`src/rtl/lock_pkg.sv`:
```
// Shared definitions for the keypad-lock state manager: state encoding,
// state type and the width helpers used to size the counter outputs.
// Optional build macro: AUTO_RELOCK_EN (timed OPEN relock, see top module).
package lock_pkg;

  localparam logic [2:0] ST_OFF    = 3'b000;
  localparam logic [2:0] ST_ON     = 3'b001;
  localparam logic [2:0] ST_WRONG  = 3'b010;
  localparam logic [2:0] ST_OPEN   = 3'b100;
  localparam logic [2:0] ST_REKEY  = 3'b101;
  localparam logic [2:0] ST_LOCKED = 3'b111;

  typedef enum logic [2:0] {
    S_OFF    = ST_OFF,
    S_ON     = ST_ON,
    S_WRONG  = ST_WRONG,
    S_OPEN   = ST_OPEN,
    S_REKEY  = ST_REKEY,
    S_LOCKED = ST_LOCKED
  } state_t;

  // Bits needed to hold values 0..max_value (never less than one bit).
  function automatic int width_for(input int max_value);
    return (max_value < 1) ? 1 : $clog2(max_value + 1);
  endfunction

  function automatic int max_of(input int a, input int b);
    return (a > b) ? a : b;
  endfunction

endpackage

```
`src/rtl/lock_state_manager_p_rise_detect.sv`:
```
// Single-bit registered rising-edge detector. The history register resets
// to 1 so a level already high when reset releases is not seen as an edge.
module rise_detect (
  input  logic clk,
  input  logic reset,
  input  logic level,
  output logic rise
);

  logic level_q;

  // Remember last cycle's level.
  always_ff @(posedge clk or posedge reset) begin
    if (reset) level_q <= 1'b1;
    else       level_q <= level;
  end

  assign rise = level & ~level_q;

endmodule

```
`src/rtl/lock_state_manager_p.sv`:
```
// Keypad door-lock state manager: power / code entry / open / rekey /
// brute-force lockout. The wrong-code count survives power-off so cycling
// power cannot reset the lockout budget; only a served lockout or clear does.
// Optional build macro: AUTO_RELOCK_EN -- OPEN relocks after OPEN_CYCLES
// cycles, reusing the lock_remaining register as the OPEN dwell timer.
//
// state  | meaning
// OFF    | lock unpowered (or just cleared / lockout served)
// ON     | powered, waiting for a code
// WRONG  | powered, at least one wrong code entered
// OPEN   | correct code accepted, door released
// REKEY  | waiting for a valid new code
// LOCKED | too many wrong codes; timed lockout, inputs ignored
module lock_state_manager_p
  import lock_pkg::*;
#(
  parameter int MAX_TRIES   = 3,
  parameter int LOCK_CYCLES = 100,
  parameter int OPEN_CYCLES = 1000
) (
  input  logic                                                  clk,
  input  logic                                                  reset,
  input  logic                                                  power_on,
  input  logic                                                  star_pressed,
  input  logic                                                  rekey_req,
  input  logic                                                  code_ok,
  input  logic                                                  clear,
  output logic [2:0]                                            state,
  output logic [width_for(MAX_TRIES)-1:0]                       fail_count,
  output logic [width_for(max_of(LOCK_CYCLES, OPEN_CYCLES))-1:0] lock_remaining,
  output logic                                                  unlock_pulse,
  output logic                                                  rekey_done
);

  localparam int FCW = width_for(MAX_TRIES);
  localparam int TW  = width_for(max_of(LOCK_CYCLES, OPEN_CYCLES));

  localparam logic [FCW-1:0] MAX_FC    = FCW'(MAX_TRIES);
  localparam logic [TW-1:0]  LOCK_LOAD = TW'(LOCK_CYCLES - 1);
`ifdef AUTO_RELOCK_EN
  localparam logic [TW-1:0]  OPEN_LOAD = TW'(OPEN_CYCLES - 1);
`endif

  state_t         state_q;
  logic           star_rise;
  logic           rekey_rise;
  logic [FCW-1:0] fc_inc;

  rise_detect u_star_rise (
    .clk   (clk),
    .reset (reset),
    .level (star_pressed),
    .rise  (star_rise)
  );

  rise_detect u_rekey_rise (
    .clk   (clk),
    .reset (reset),
    .level (rekey_req),
    .rise  (rekey_rise)
  );

  // fail_count is below MAX_TRIES whenever a wrong code can be counted,
  // so the increment never overflows FCW.
  assign fc_inc = fail_count + FCW'(1);

  assign state = state_q;

  // Main FSM with fail counter, shared lock/open timer and output pulses.
  always_ff @(posedge clk or posedge reset) begin
    if (reset) begin
      state_q        <= S_OFF;
      fail_count     <= '0;
      lock_remaining <= '0;
      unlock_pulse   <= 1'b0;
      rekey_done     <= 1'b0;
    end else begin
      unlock_pulse <= 1'b0;
      rekey_done   <= 1'b0;

      if (clear) begin
        state_q        <= S_OFF;
        fail_count     <= '0;
        lock_remaining <= '0;
      end else begin
        case (state_q)
          S_OFF: begin
            lock_remaining <= '0;
            if (power_on) state_q <= S_ON;
          end

          S_ON, S_WRONG: begin
            lock_remaining <= '0;
            if (!power_on) begin
              state_q <= S_OFF;
            end else if (star_rise) begin
              if (code_ok) begin
                state_q      <= S_OPEN;
                fail_count   <= '0;
                unlock_pulse <= 1'b1;
`ifdef AUTO_RELOCK_EN
                lock_remaining <= OPEN_LOAD;
`endif
              end else if (fc_inc >= MAX_FC) begin
                state_q        <= S_LOCKED;
                fail_count     <= MAX_FC;
                lock_remaining <= LOCK_LOAD;
              end else begin
                state_q    <= S_WRONG;
                fail_count <= fc_inc;
              end
            end
          end

          S_LOCKED: begin
            if (lock_remaining == '0) begin
              state_q    <= S_OFF;
              fail_count <= '0;
            end else begin
              lock_remaining <= lock_remaining - TW'(1);
            end
          end

          S_OPEN: begin
            if (!power_on) begin
              state_q        <= S_OFF;
              lock_remaining <= '0;
            end else if (rekey_rise) begin
              state_q        <= S_REKEY;
              lock_remaining <= '0;
            end else begin
`ifdef AUTO_RELOCK_EN
              if (lock_remaining == '0) state_q <= S_ON;
              else                      lock_remaining <= lock_remaining - TW'(1);
`else
              lock_remaining <= '0;
`endif
            end
          end

          S_REKEY: begin
            lock_remaining <= '0;
            if (!power_on) begin
              state_q <= S_OFF;
            end else if (star_rise && code_ok) begin
              state_q    <= S_OFF;
              rekey_done <= 1'b1;
            end
          end

          default: begin
            state_q        <= S_OFF;
            lock_remaining <= '0;
          end
        endcase
      end
    end
  end

endmodule

```
`config.mk`:
```
export PLATFORM = ihp-sg13g2
export DESIGN_NAME = lock_state_manager_p
export DESIGN_NICKNAME = d
export VERILOG_FILES = /design/src/rtl/lock_pkg.sv /design/src/rtl/lock_state_manager_p_rise_detect.sv /design/src/rtl/lock_state_manager_p.sv
export SDC_FILE = /design/constraint.sdc
export NUM_CORES = 1
export LEC_CHECK = 0
export ABC_CLOCK_PERIOD_IN_PS = 2210
export BUFFER_PORTS_ARGS = -buffer_cell sg13g2_buf_1
export CELL_PAD_IN_SITES_DETAIL_PLACEMENT = 1
export CELL_PAD_IN_SITES_GLOBAL_PLACEMENT = 2
export CORE_MARGIN = 22
export CORE_UTILIZATION = 38
export DETAILED_ROUTE_END_ITERATION = 10
export PLACE_DENSITY = 0.94
export SYNTH_ARGS = -nofsm -noshare
export SYNTH_HDL_FRONTEND = slang
export SYNTH_HIERARCHICAL = 1
export SYNTH_SLANG_ARGS = --single-unit
```
`constraint.sdc`:
```
create_clock -name clk -period 2.21 [get_ports clk]
set_input_delay 0.3315 -clock clk [delete_from_list [all_inputs] [get_ports clk]]
set_output_delay 0.3315 -clock clk [all_outputs]
set_load 0.02 [all_outputs]
```
==> impl_metrics.env, run 1 <==
export IMPL_min_path_cells=2
export IMPL_synth_area_leaders="dfrbpq_1 48%, o21ai_1 4.2%, nor2_1 4.1%"
export IMPL_worst_slew_pin_slew_ps=249
export IMPL_ios=24
export IMPL_row_count=18
export IMPL_synthFlopType="dfrbpq_1"
export IMPL_wire_per_inst_um=25.6
export IMPL_die_h_um=115
export IMPL_rsz0062_at_grt="no"
export IMPL_port_buffers=23
export IMPL_gr_total_overflow=0
export IMPL_wl_metal4_um=18
export IMPL_antenna_found_initial=0
export IMPL_ir_drop_v=0.00386
export IMPL_track_usage_pct=4.62
export IMPL_tap_cells=0
export IMPL_cellLeakagePower_nw=162
export IMPL_synth_seq_cells=19
export IMPL_power_density_nw_per_um2=312
export IMPL_ys_warn_count=5
export IMPL_outcome="finished, final reports clean"
export IMPL_drtIter0Drc=36
export IMPL_n_fill_cell=353
export IMPL_clockRootBuffer="buf_4"
export IMPL_synth_most_common_cell="dfrbpq_1"
export IMPL_numClockSinks=19
export IMPL_synth_cell_type_count=28
export IMPL_grt_pass1_wl_mm=6.31
export IMPL_path_clk_slew_ps=50
export IMPL_path_max_fanout=8
export IMPL_hold_viol_final=0
export IMPL_firstDrtPassIters=4
export IMPL_post_route_min_period_ps=1360
export IMPL_setup_viol=0
export IMPL_clock_path_buffers=2
export IMPL_route_vias_total=922
export IMPL_worstPathRequired_ps=2270
export IMPL_cap_viol_max_count=0
export IMPL_tns_ps=0
export IMPL_critPathLaunchType="flop"
export IMPL_first_global_vias=986
export IMPL_hpwl_mm=3.10
export IMPL_max_slew_margin_pct=90.1
export IMPL_worstHoldPathType="input pin to flop"
export IMPL_crit_family="simple AND/OR/NAND/NOR gates"
export IMPL_start_util_pct=39.8
export IMPL_numCtsBuffers=5
export IMPL_cp_end_kind="flop"
export IMPL_fmax_ghz=0.734
export IMPL_synth_top_area_share_pct=48.4
export IMPL_ctsResizeCount=0
export IMPL_wl_metal2_mm=2.31
export IMPL_seq_area_frac_synth_pct=48.4
export IMPL_slowest_stage="and4_2"
export IMPL_drc=0
export IMPL_synth_top_area_cell="dfrbpq_1"
export IMPL_path_class="flop to flop"
export IMPL_min_period_over_period_pct=61.7
export IMPL_cts_tree="built"
export IMPL_die_w_um=115
export IMPL_synthCells=122
export IMPL_numPlacedInstances=147
export IMPL_drive_gt1_share_pct=6.54
export IMPL_r2r_cells=6
export IMPL_syn_num_nets=129
export IMPL_skew_ps=8.45
export IMPL_fanout_violations=0
export IMPL_finalNonFillerCells=153
export IMPL_viasPerCell=6.03
export IMPL_metal3_length_mm=1.60
export IMPL_synth_area_per_cell_um2=15.8
export IMPL_cp_num_cells=6
export IMPL_postCtsSetupRepairBufs=0
export IMPL_syn2layout_area_growth_pct=11.1
export IMPL_grt_max_degree=9
export IMPL_dieArea_um2=13300
export IMPL_insertion_delay_ps=190
export IMPL_htreeDepth=2
export IMPL_slew_viol_final=0
export IMPL_worstPathCellList="buf_1 -> xor2_1 -> and4_2 -> nor2b_2 -> nand3_1 -> a21oi_1"
export IMPL_gp_congestion=0.493
export IMPL_cp_arrival_ps=1430
export IMPL_fin_nets=161
export IMPL_r2r_setup_slack_ps=850
export IMPL_diodes=0
export IMPL_core_area_um2=4830
export IMPL_routed_wl_mm=3.92
export IMPL_worst_path_buf_inv=1
export IMPL_netlist_area_um2=1930
export IMPL_ctsHoldBuffers=0
export IMPL_cp_slowest_stage_delay_ps=230
export IMPL_yosys_top_cells_count="19 x dfrbpq_1, 11 x nor2_1, 10 x inv_1, 10 x nand2_1, 9 x o21ai_1"
export IMPL_final_antenna_net_count=0
## flip-flops by register name (all words and copies together) (netlist names)
register / cells
u_rekey_rise/level_q: 1
u_star_rise/level_q: 1
lock_remaining: 10
fail_count: 2
unlock_pulse: 1
state: 3
rekey_done: 1
## cell usage in the layout (no fill, tap or decap), drive strengths merged
| master | Yosys | layout |
|---|---|---|
| a21oi | 8 | 8 |
| a221oi | 1 | 1 |
| a22oi | 2 | 2 |
| and2 | 7 | 7 |
| and4 | 1 | 1 |
| buf | 2 | 32 |
| dfrbpq | 19 | 19 |
| inv | 10 | 11 |
| mux2 | 2 | 2 |
| nand2 | 10 | 10 |
| nand2b | 8 | 8 |
| nand3 | 4 | 4 |
| nand3b | 3 | 3 |
| nand4 | 2 | 2 |
| nor2 | 12 | 12 |
| nor2b | 7 | 7 |
| nor3 | 4 | 4 |
| nor4 | 1 | 1 |
| o21ai | 9 | 9 |
| or2 | 4 | 4 |
| or4 | 2 | 2 |
| xnor2 | 2 | 2 |
| xor2 | 2 | 2 |
## cells by family (layout without fill, tap and decap cells)
family,Yosys count,in the layout,share of synthesized area [%]
buf+inv,12,43,5.94
xor+xnor,4,4,3.02
mux,2,2,1.89
flops,19,19,48.4
simple gates,65,65,30.9
compound gates,20,20,9.89
## per-stage QoR
stage	hold WS, ps	total power [mW]	worst slack (ps)	utilization, %	instance area [um^2]
after floorplan	325	0.498	1040	-	1930
after global placement	276	0.504	935	42.6	2060
after detailed placement	276	0.505	884	42.6	2060
after CTS	252	0.672	849	44.3	2140
after global routing	247	0.690	731	44.3	2140
final	254	0.667	847	44.3	2140
## cell type report
type	instances	area, um^2	share of cell area, %
Clock buffer	5	72.6	3.39
Clock inverter	1	5.44	0.254
Inverter	10	54.4	2.54
Multi-Input combinational cell	91	880	41.1
Sequential cell	19	931	43.5
Timing Repair Buffer	27	196	9.16
## report_power, final
part           switching, mW  internal, mW
sequential           0.00146         0.467
clock                 0.0838        0.0846
combinational         0.0191        0.0116
total                  0.104         0.563
## worst reg2reg max path, delay by kind of cell (launching register included)
| kind | cells | stage delay (ps) |
|---|---|---|
| and+or+nand+nor | 3 | 590 |
| AOI/OAI and AO/OA | 1 | 110 |
| DFF | 1 | 210 |
| buffers and inverters | 1 | 170 |
| xor gates and xnor gates | 1 | 160 |
## final timing paths
check | endpoint | start
max | lock_remaining[5] | state[0]
min | u_star_rise/level_q | star_pressed
max reg2reg | lock_remaining[5] | state[0]
min reg2reg | lock_remaining[9] | lock_remaining[9]
max in group asynchronous | lock_remaining[9] | reset
min in group asynchronous | u_rekey_rise/level_q | reset
## routing by layer
metal | vias to the layer above | track usage [%] | share of wire [%]
Metal1 | 489 | - | -
Metal2 | 425 | 12.6 | 59
Metal3 | 8 | 6.65 | 41
Metal4 | 0 | 0 | 0.46
Metal5 | - | 0 | 0
Note: power is estimated with default switching activity, not from simulation.
==> run 2, diff against run 1 <==
ABC_CLOCK_PERIOD_IN_PS = 1300   (was 2210)
CORE_UTILIZATION = 35   (was 38)
PLACE_DENSITY = 0.88   (was 0.94)
clock period = 1.3 ns   (was 2.21 ns; I/O delays follow)
==> run 2 against run 1 <==
  * Global-route usage is 0.44 points lower
  * Clock-buffer cell count stayed put
  * Fmax is 12% higher
  * First-iteration DRC count is 14% lower
  * Routed wire length is 1.5% higher
  * Core utilization is 2.9 points lower
  * Power is 70% higher
  * Critical endpoint is now state[0]
==> impl_metrics.env, run 2 (synthesis gave the netlist of run 1 again) <==
export IMPL_path_clk_slew_ps=40
export IMPL_multi_input_area_um2=880
export IMPL_min_period_over_period_pct=93.3
export IMPL_seqCellArea_um2=931
export IMPL_final_antenna_net_count=0
export IMPL_cts_tree="built"
export IMPL_start_util_pct=36.3
export IMPL_slew_viol_final=0
export IMPL_cap_viol_max_count=0
export IMPL_fanout_violations=0
export IMPL_r2r_setup_slack_ps=90
export IMPL_critPathLaunchType="flop"
export IMPL_routed_wl_mm=3.98
export IMPL_r2r_start="lock_remaining[0]"
export IMPL_gp_congestion=0.515
export IMPL_clock_path_buffers=2
export IMPL_layout_common_cells="33 x buf_1, 19 x dfrbpq_1, 11 x inv_1, 11 x nor2_1, 10 x nand2_1"
export IMPL_setup_viol=0
export IMPL_path_class="flop to flop"
export IMPL_max_slew_margin_pct=89.1
export IMPL_antenna_found_initial=0
export IMPL_first_global_vias=1038
export IMPL_ir_drop_v=0.00290
export IMPL_post_route_util_pct=41.4
export IMPL_insertion_delay_ps=190
export IMPL_viasPerCell=6.07
export IMPL_n_fill_cell=407
export IMPL_finalNonFillerCells=160
export IMPL_setup_slack_ps=87.7
export IMPL_worstPathRequired_ps=1380
export IMPL_cp_end_kind="flop"
export IMPL_ios=24
export IMPL_fin_nets=168
export IMPL_layout_commonest_cell="buf_1"
export IMPL_syn2layout_area_growth_pct=14.1
export IMPL_numClockSinks=19
export IMPL_post_route_min_period_ps=1210
export IMPL_firstDrtPassIters=4
export IMPL_worst_slew_pin_slew_ps=274
export IMPL_worstHoldPathType="input pin to flop"
export IMPL_power_density_nw_per_um2=518
export IMPL_core_area_um2=5310
export IMPL_hp_start="rekey_req"
export IMPL_wire_per_inst_um=24.9
export IMPL_regMostFlops="lock_remaining"
export IMPL_tns_ps=0
export IMPL_preCtsSetupSlack_ps=69.3
export IMPL_numPlacedInstances=153
export IMPL_skew_ps=7.02
export IMPL_die_w_um=118
export IMPL_holdWs_ps=119
export IMPL_htreeDepth=2
export IMPL_min_to="u_rekey_rise/level_q"
export IMPL_port_buffers=23
export IMPL_outcome="finished, final reports clean"
export IMPL_numCtsBuffers=5
export IMPL_r2r_end="state[0]"
export IMPL_hpwl_mm=3.16
export IMPL_diodes=0
export IMPL_grt_max_degree=9
export IMPL_drive_gt1_share_pct=6.88
export IMPL_hold_viol_final=0
export IMPL_cellLeakagePower_nw=183
export IMPL_path_max_fanout=7
export IMPL_min_path_cells=2
export IMPL_ctsHoldBuffers=0
export IMPL_row_count=19
export IMPL_cp_arrival_ps=1290
export IMPL_largest_register_ffs=10
export IMPL_track_usage_pct=4.18
export IMPL_r2r_cells=6
export IMPL_drc=0
export IMPL_grt_pass1_wl_mm=6.33
export IMPL_dieArea_um2=14000
export IMPL_drtIter0Drc=31
export IMPL_die_h_um=118
export IMPL_fmax_ghz=0.825
export IMPL_tap_cells=0
export IMPL_gr_total_overflow=0
export IMPL_route_vias_total=971
export IMPL_clockRootBuffer="buf_4"
[run 2: cell types whose count changed in the layout (fill, tap and decap cells not counted), sizes merged]
| cell | change |
|---|---|
| buf | +7 |
[run 2: how the worst max path moves through the flow]
| stage | startpoint | end | slack (ps) |
|---|---|---|---|
| after floorplan | state[0] | lock_remaining[0] | 130 |
| after global placement | lock_remaining[0] | state[0] | 80 |
| after detailed placement | lock_remaining[0] | state[0] | 70 |
| after CTS | lock_remaining[0] | state[0] | 60 |
| after global routing | lock_remaining[4] | state[0] | -40 |
| final | lock_remaining[0] | state[0] | 90 |
[run 2: repair_timing]
item | 4_1_cts | 5_1_grt
setup buffers | 0 | 1
hold endpoints to repair | 0 | 0
gates resized for setup | 0 | 0
setup endpoints to repair | 0 | 4
[run 2: per-layer routing]
metal | track usage [%] | wire length [um] | vias to the layer above
Metal1 | - | - | 499
Metal2 | 11.0 | 2210 | 454
Metal3 | 6.31 | 1720 | 18
Metal4 | 0 | 46 | 0
Metal5 | 0 | 0 | -
[run 2: worst max-delay path, cell delays in order, from the launching register on]
cell and delay [ps]:
dfrbpq_1 220, or4_1 280, nand3b_1 130, buf_4 110
and2_1 150, o21ai_1 120, nand3b_1 90
[run 2: layout make-up]
| class | instances | share of cell area, % |
|---|---|---|
| Inverter | 10 | 2.48 |
| Clock buffer | 5 | 3.30 |
| Timing Repair Buffer | 34 | 11.6 |
| Sequential cell | 19 | 42.4 |
| Clock inverter | 1 | 0.248 |
| Multi-Input combinational cell | 91 | 40.0 |
[run 2: where the power goes]
part	switching (mW)	internal, mW
Sequential	0.00204	0.793
Clock	0.142	0.144
Combinational	0.0344	0.0214
[run 2: metrics by stage]
stage	area (um^2)	power [mW]
detailed placement	2100	0.862
global placement	2100	0.860
CTS	2180	1.14
finish	2200	1.14
floorplan	1930	0.846
global route	2200	1.17
==> run 3, diff against run 2 <==
CELL_PAD_IN_SITES_GLOBAL_PLACEMENT = 1   (was 2)
CORE_UTILIZATION = 42   (was 35)
PLACE_DENSITY = 0.87   (was 0.88)
SYNTH_HIERARCHICAL = not set   (was 1)
==> run 3 against run 2 <==
  * Clock skew is 2.0 ps lower
  * Worst setup slack better by 9.0 ps
  * Clock power fell by 29%
  * Sequential share of layout area down 0.10 points
  * Via count increased by 2.5%
  * Largest power group unchanged
  * Critical path depth stayed put
  * Clock-buffer cell count did not move
  * Non-clock buffer count fell by 1
  * Area after synthesis is 0.75% higher
==> impl_metrics.env, run 3 <==
export IMPL_outcome="finished, final reports clean"
export IMPL_grt_max_degree=9
export IMPL_stdcell_area_um2=2200
export IMPL_ys_warn_count=1
export IMPL_wl_metal4_um=12
export IMPL_synth_seq_cells=19
export IMPL_netlist_area_um2=1940
export IMPL_track_usage_pct=4.70
export IMPL_numPlacedInstances=152
export IMPL_htreeDepth=2
export IMPL_port_buffers=23
export IMPL_fin_nets=167
export IMPL_clock_path_buffers=2
export IMPL_metal3_length_mm=1.74
export IMPL_tap_cells=0
export IMPL_synthFlopType="dfrbpq_1"
export IMPL_power_internal_mw=0.944
export IMPL_regMostFlops="lock_remaining"
export IMPL_placed_area_um2=2140
export IMPL_ios=24
export IMPL_clockRootBuffer="buf_2"
export IMPL_power_frac_seq_pct=70.9
export IMPL_power_density_nw_per_um2=528
export IMPL_drive_gt1_share_pct=5.03
export IMPL_largest_register_ffs=10
export IMPL_synth_top_area_cell="dfrbpq_1"
export IMPL_wl_metal2_mm=2.44
export IMPL_post_route_util_pct=50.6
export IMPL_row_count=17
export IMPL_synth_compound_area_share_pct=9.73
export IMPL_synth_most_common_cell="dfrbpq_1"
export IMPL_fanout_violations=0
export IMPL_critPathLaunchType="flop"
export IMPL_layout_commonest_cell="buf_1"
export IMPL_cap_viol_max_count=0
export IMPL_pwr_share_comb_pct=11.8
export IMPL_wire_per_inst_um=26.4
export IMPL_first_global_vias=1023
export IMPL_synth_xor_area_share_pct=2.99
export IMPL_syn2layout_area_growth_pct=13.6
export IMPL_hpwl_mm=3.42
export IMPL_clkPwrFrac_pct=17.3
export IMPL_synthCells=124
export IMPL_cts_tree="built"
export IMPL_drc=0
export IMPL_gr_total_overflow=0
export IMPL_path_class="flop to flop"
export IMPL_synth_area_leaders="dfrbpq_1 48%, o21ai_1 5.6%, nand2_1 4.9%"
export IMPL_ctsResizeCount=0
export IMPL_synth_top_area_share_pct=48.0
export IMPL_synth_simple_area_share_pct=33.3
export IMPL_netSwitchingPower_mw=0.218
export IMPL_final_antenna_net_count=0
export IMPL_total_power_mw=1.16
export IMPL_slew_viol_final=0
export IMPL_synth_area_per_cell_um2=15.6
export IMPL_max_slew_margin_pct=89.6
export IMPL_path_max_fanout=6
export IMPL_path_clk_slew_ps=60
export IMPL_finalNonFillerCells=159
export IMPL_worstHoldPathType="input pin to flop"
export IMPL_min_period_over_period_pct=92.6
export IMPL_cellLeakagePower_nw=126
export IMPL_seq_area_frac_synth_pct=48.0
export IMPL_setup_viol=0
export IMPL_routed_wl_mm=4.20
export IMPL_dieArea_um2=12500
export IMPL_cp_arrival_ps=1270
export IMPL_yosys_top_cells_count="19 x dfrbpq_1, 13 x nand2_1, 13 x nor2_1"
export IMPL_core_area_um2=4350
export IMPL_numCtsBuffers=5
export IMPL_ctsHoldBuffers=0
export IMPL_worst_slew_pin_slew_ps=261
export IMPL_grt_pass1_wl_mm=6.49
export IMPL_firstDrtPassIters=3
export IMPL_hold_viol_final=0
export IMPL_ir_drop_v=0.00174
export IMPL_viasPerCell=6.26
export IMPL_die_w_um=112
export IMPL_synth_cell_type_count=27
export IMPL_route_vias_total=995
export IMPL_drtIter0Drc=74
export IMPL_insertion_delay_ps=190
export IMPL_syn_num_nets=131
export IMPL_antenna_found_initial=0
export IMPL_die_h_um=112
export IMPL_worstPathRequired_ps=1360
export IMPL_cp_end_kind="flop"
export IMPL_layout_common_cells="32 x buf_1, 19 x dfrbpq_1, 13 x nand2_1, 13 x nor2_1, 12 x o21ai_1"
export IMPL_numClockSinks=19
export IMPL_start_util_pct=44.6
export IMPL_diodes=0
export IMPL_post_route_min_period_ps=1200
export IMPL_fmax_ghz=0.831
export IMPL_p_sw_share_pct=18.7
export IMPL_synth_comb_area_leader="simple AND/OR/NAND/NOR gates"
export IMPL_skew_ps=4.97
export IMPL_r2r_setup_slack_ps=100
export IMPL_muxShareOfSynthArea_pct=2.81
export IMPL_gp_congestion=0.492
-- run 3: worst paths after layout --
check,startpoint,to,cells after the start
max in group asynchronous,reset,lock_remaining[9],3
min in group asynchronous,reset,lock_remaining[0],2
min reg2reg,lock_remaining[9],lock_remaining[9],1
max,lock_remaining[0],lock_remaining[6],6
max reg2reg,lock_remaining[0],lock_remaining[6],6
min,rekey_req,u_rekey_rise.level_q,2
-- run 3: power by group through the flow --
| stage | clock (mW) | sequential, mW | combinational, mW |
|---|---|---|---|
| floorplan | 0 | 0.835 | 0.0986 |
| global placement | 0 | 0.837 | 0.131 |
| detailed placement | 0 | 0.837 | 0.137 |
| CTS | 0.204 | 0.824 | 0.137 |
| global route | 0.228 | 0.825 | 0.149 |
| finish | 0.202 | 0.823 | 0.137 |
-- run 3: what timing repair did --
item | CTS | global route
endpoints found under the hold margin | 0 | 0
setup buffers | 0 | 1
endpoints found under the setup margin | 0 | 11
-- run 3: layout make-up --
cell class                      instances  area [um^2]
Clock buffer                            5         45.4
Clock inverter                          1         5.44
Fill cell                             315         2150
Inverter                                5         27.2
Multi-Input combinational cell         96          947
Sequential cell                        19          931
Timing Repair Buffer                   33          247
-- run 3: per-stage QoR --
| step | hold slack (ps) | setup slack, ps | setup TNS [ps] |
|---|---|---|---|
| floorplan | 246 | 182 | 0 |
| global placement | 288 | 152 | 0 |
| detailed placement | 309 | 30.1 | 0 |
| CTS | 119 | 26.5 | 0 |
| global route | 105 | -0.391 | -0.391 |
| finish | 126 | 96.7 | 0 |
-- run 3: cells by family (layout without fill, tap and decap cells) --
group | after synthesis | count (layout)
simple gates | 69 | 69
mux | 3 | 3
flops | 19 | 19
compound gates | 20 | 20
xor+xnor | 4 | 4
buf+inv | 9 | 44
-- run 3: metal layers --
layer	up-vias	part of all wire (%)	track usage, %
Metal1	517	-	-
Metal2	473	58	13.1
Metal3	5	42	6.57
Metal4	0	0.29	0
Metal5	-	0	0
-- run 3: worst max-delay path, stage by stage (launching register included) --
cell and delay (ps):
dfrbpq_1 240, nor4_2 230, nand4_1 190, buf_4 130, buf_1 80, nor2_1 150, a21oi_1 70
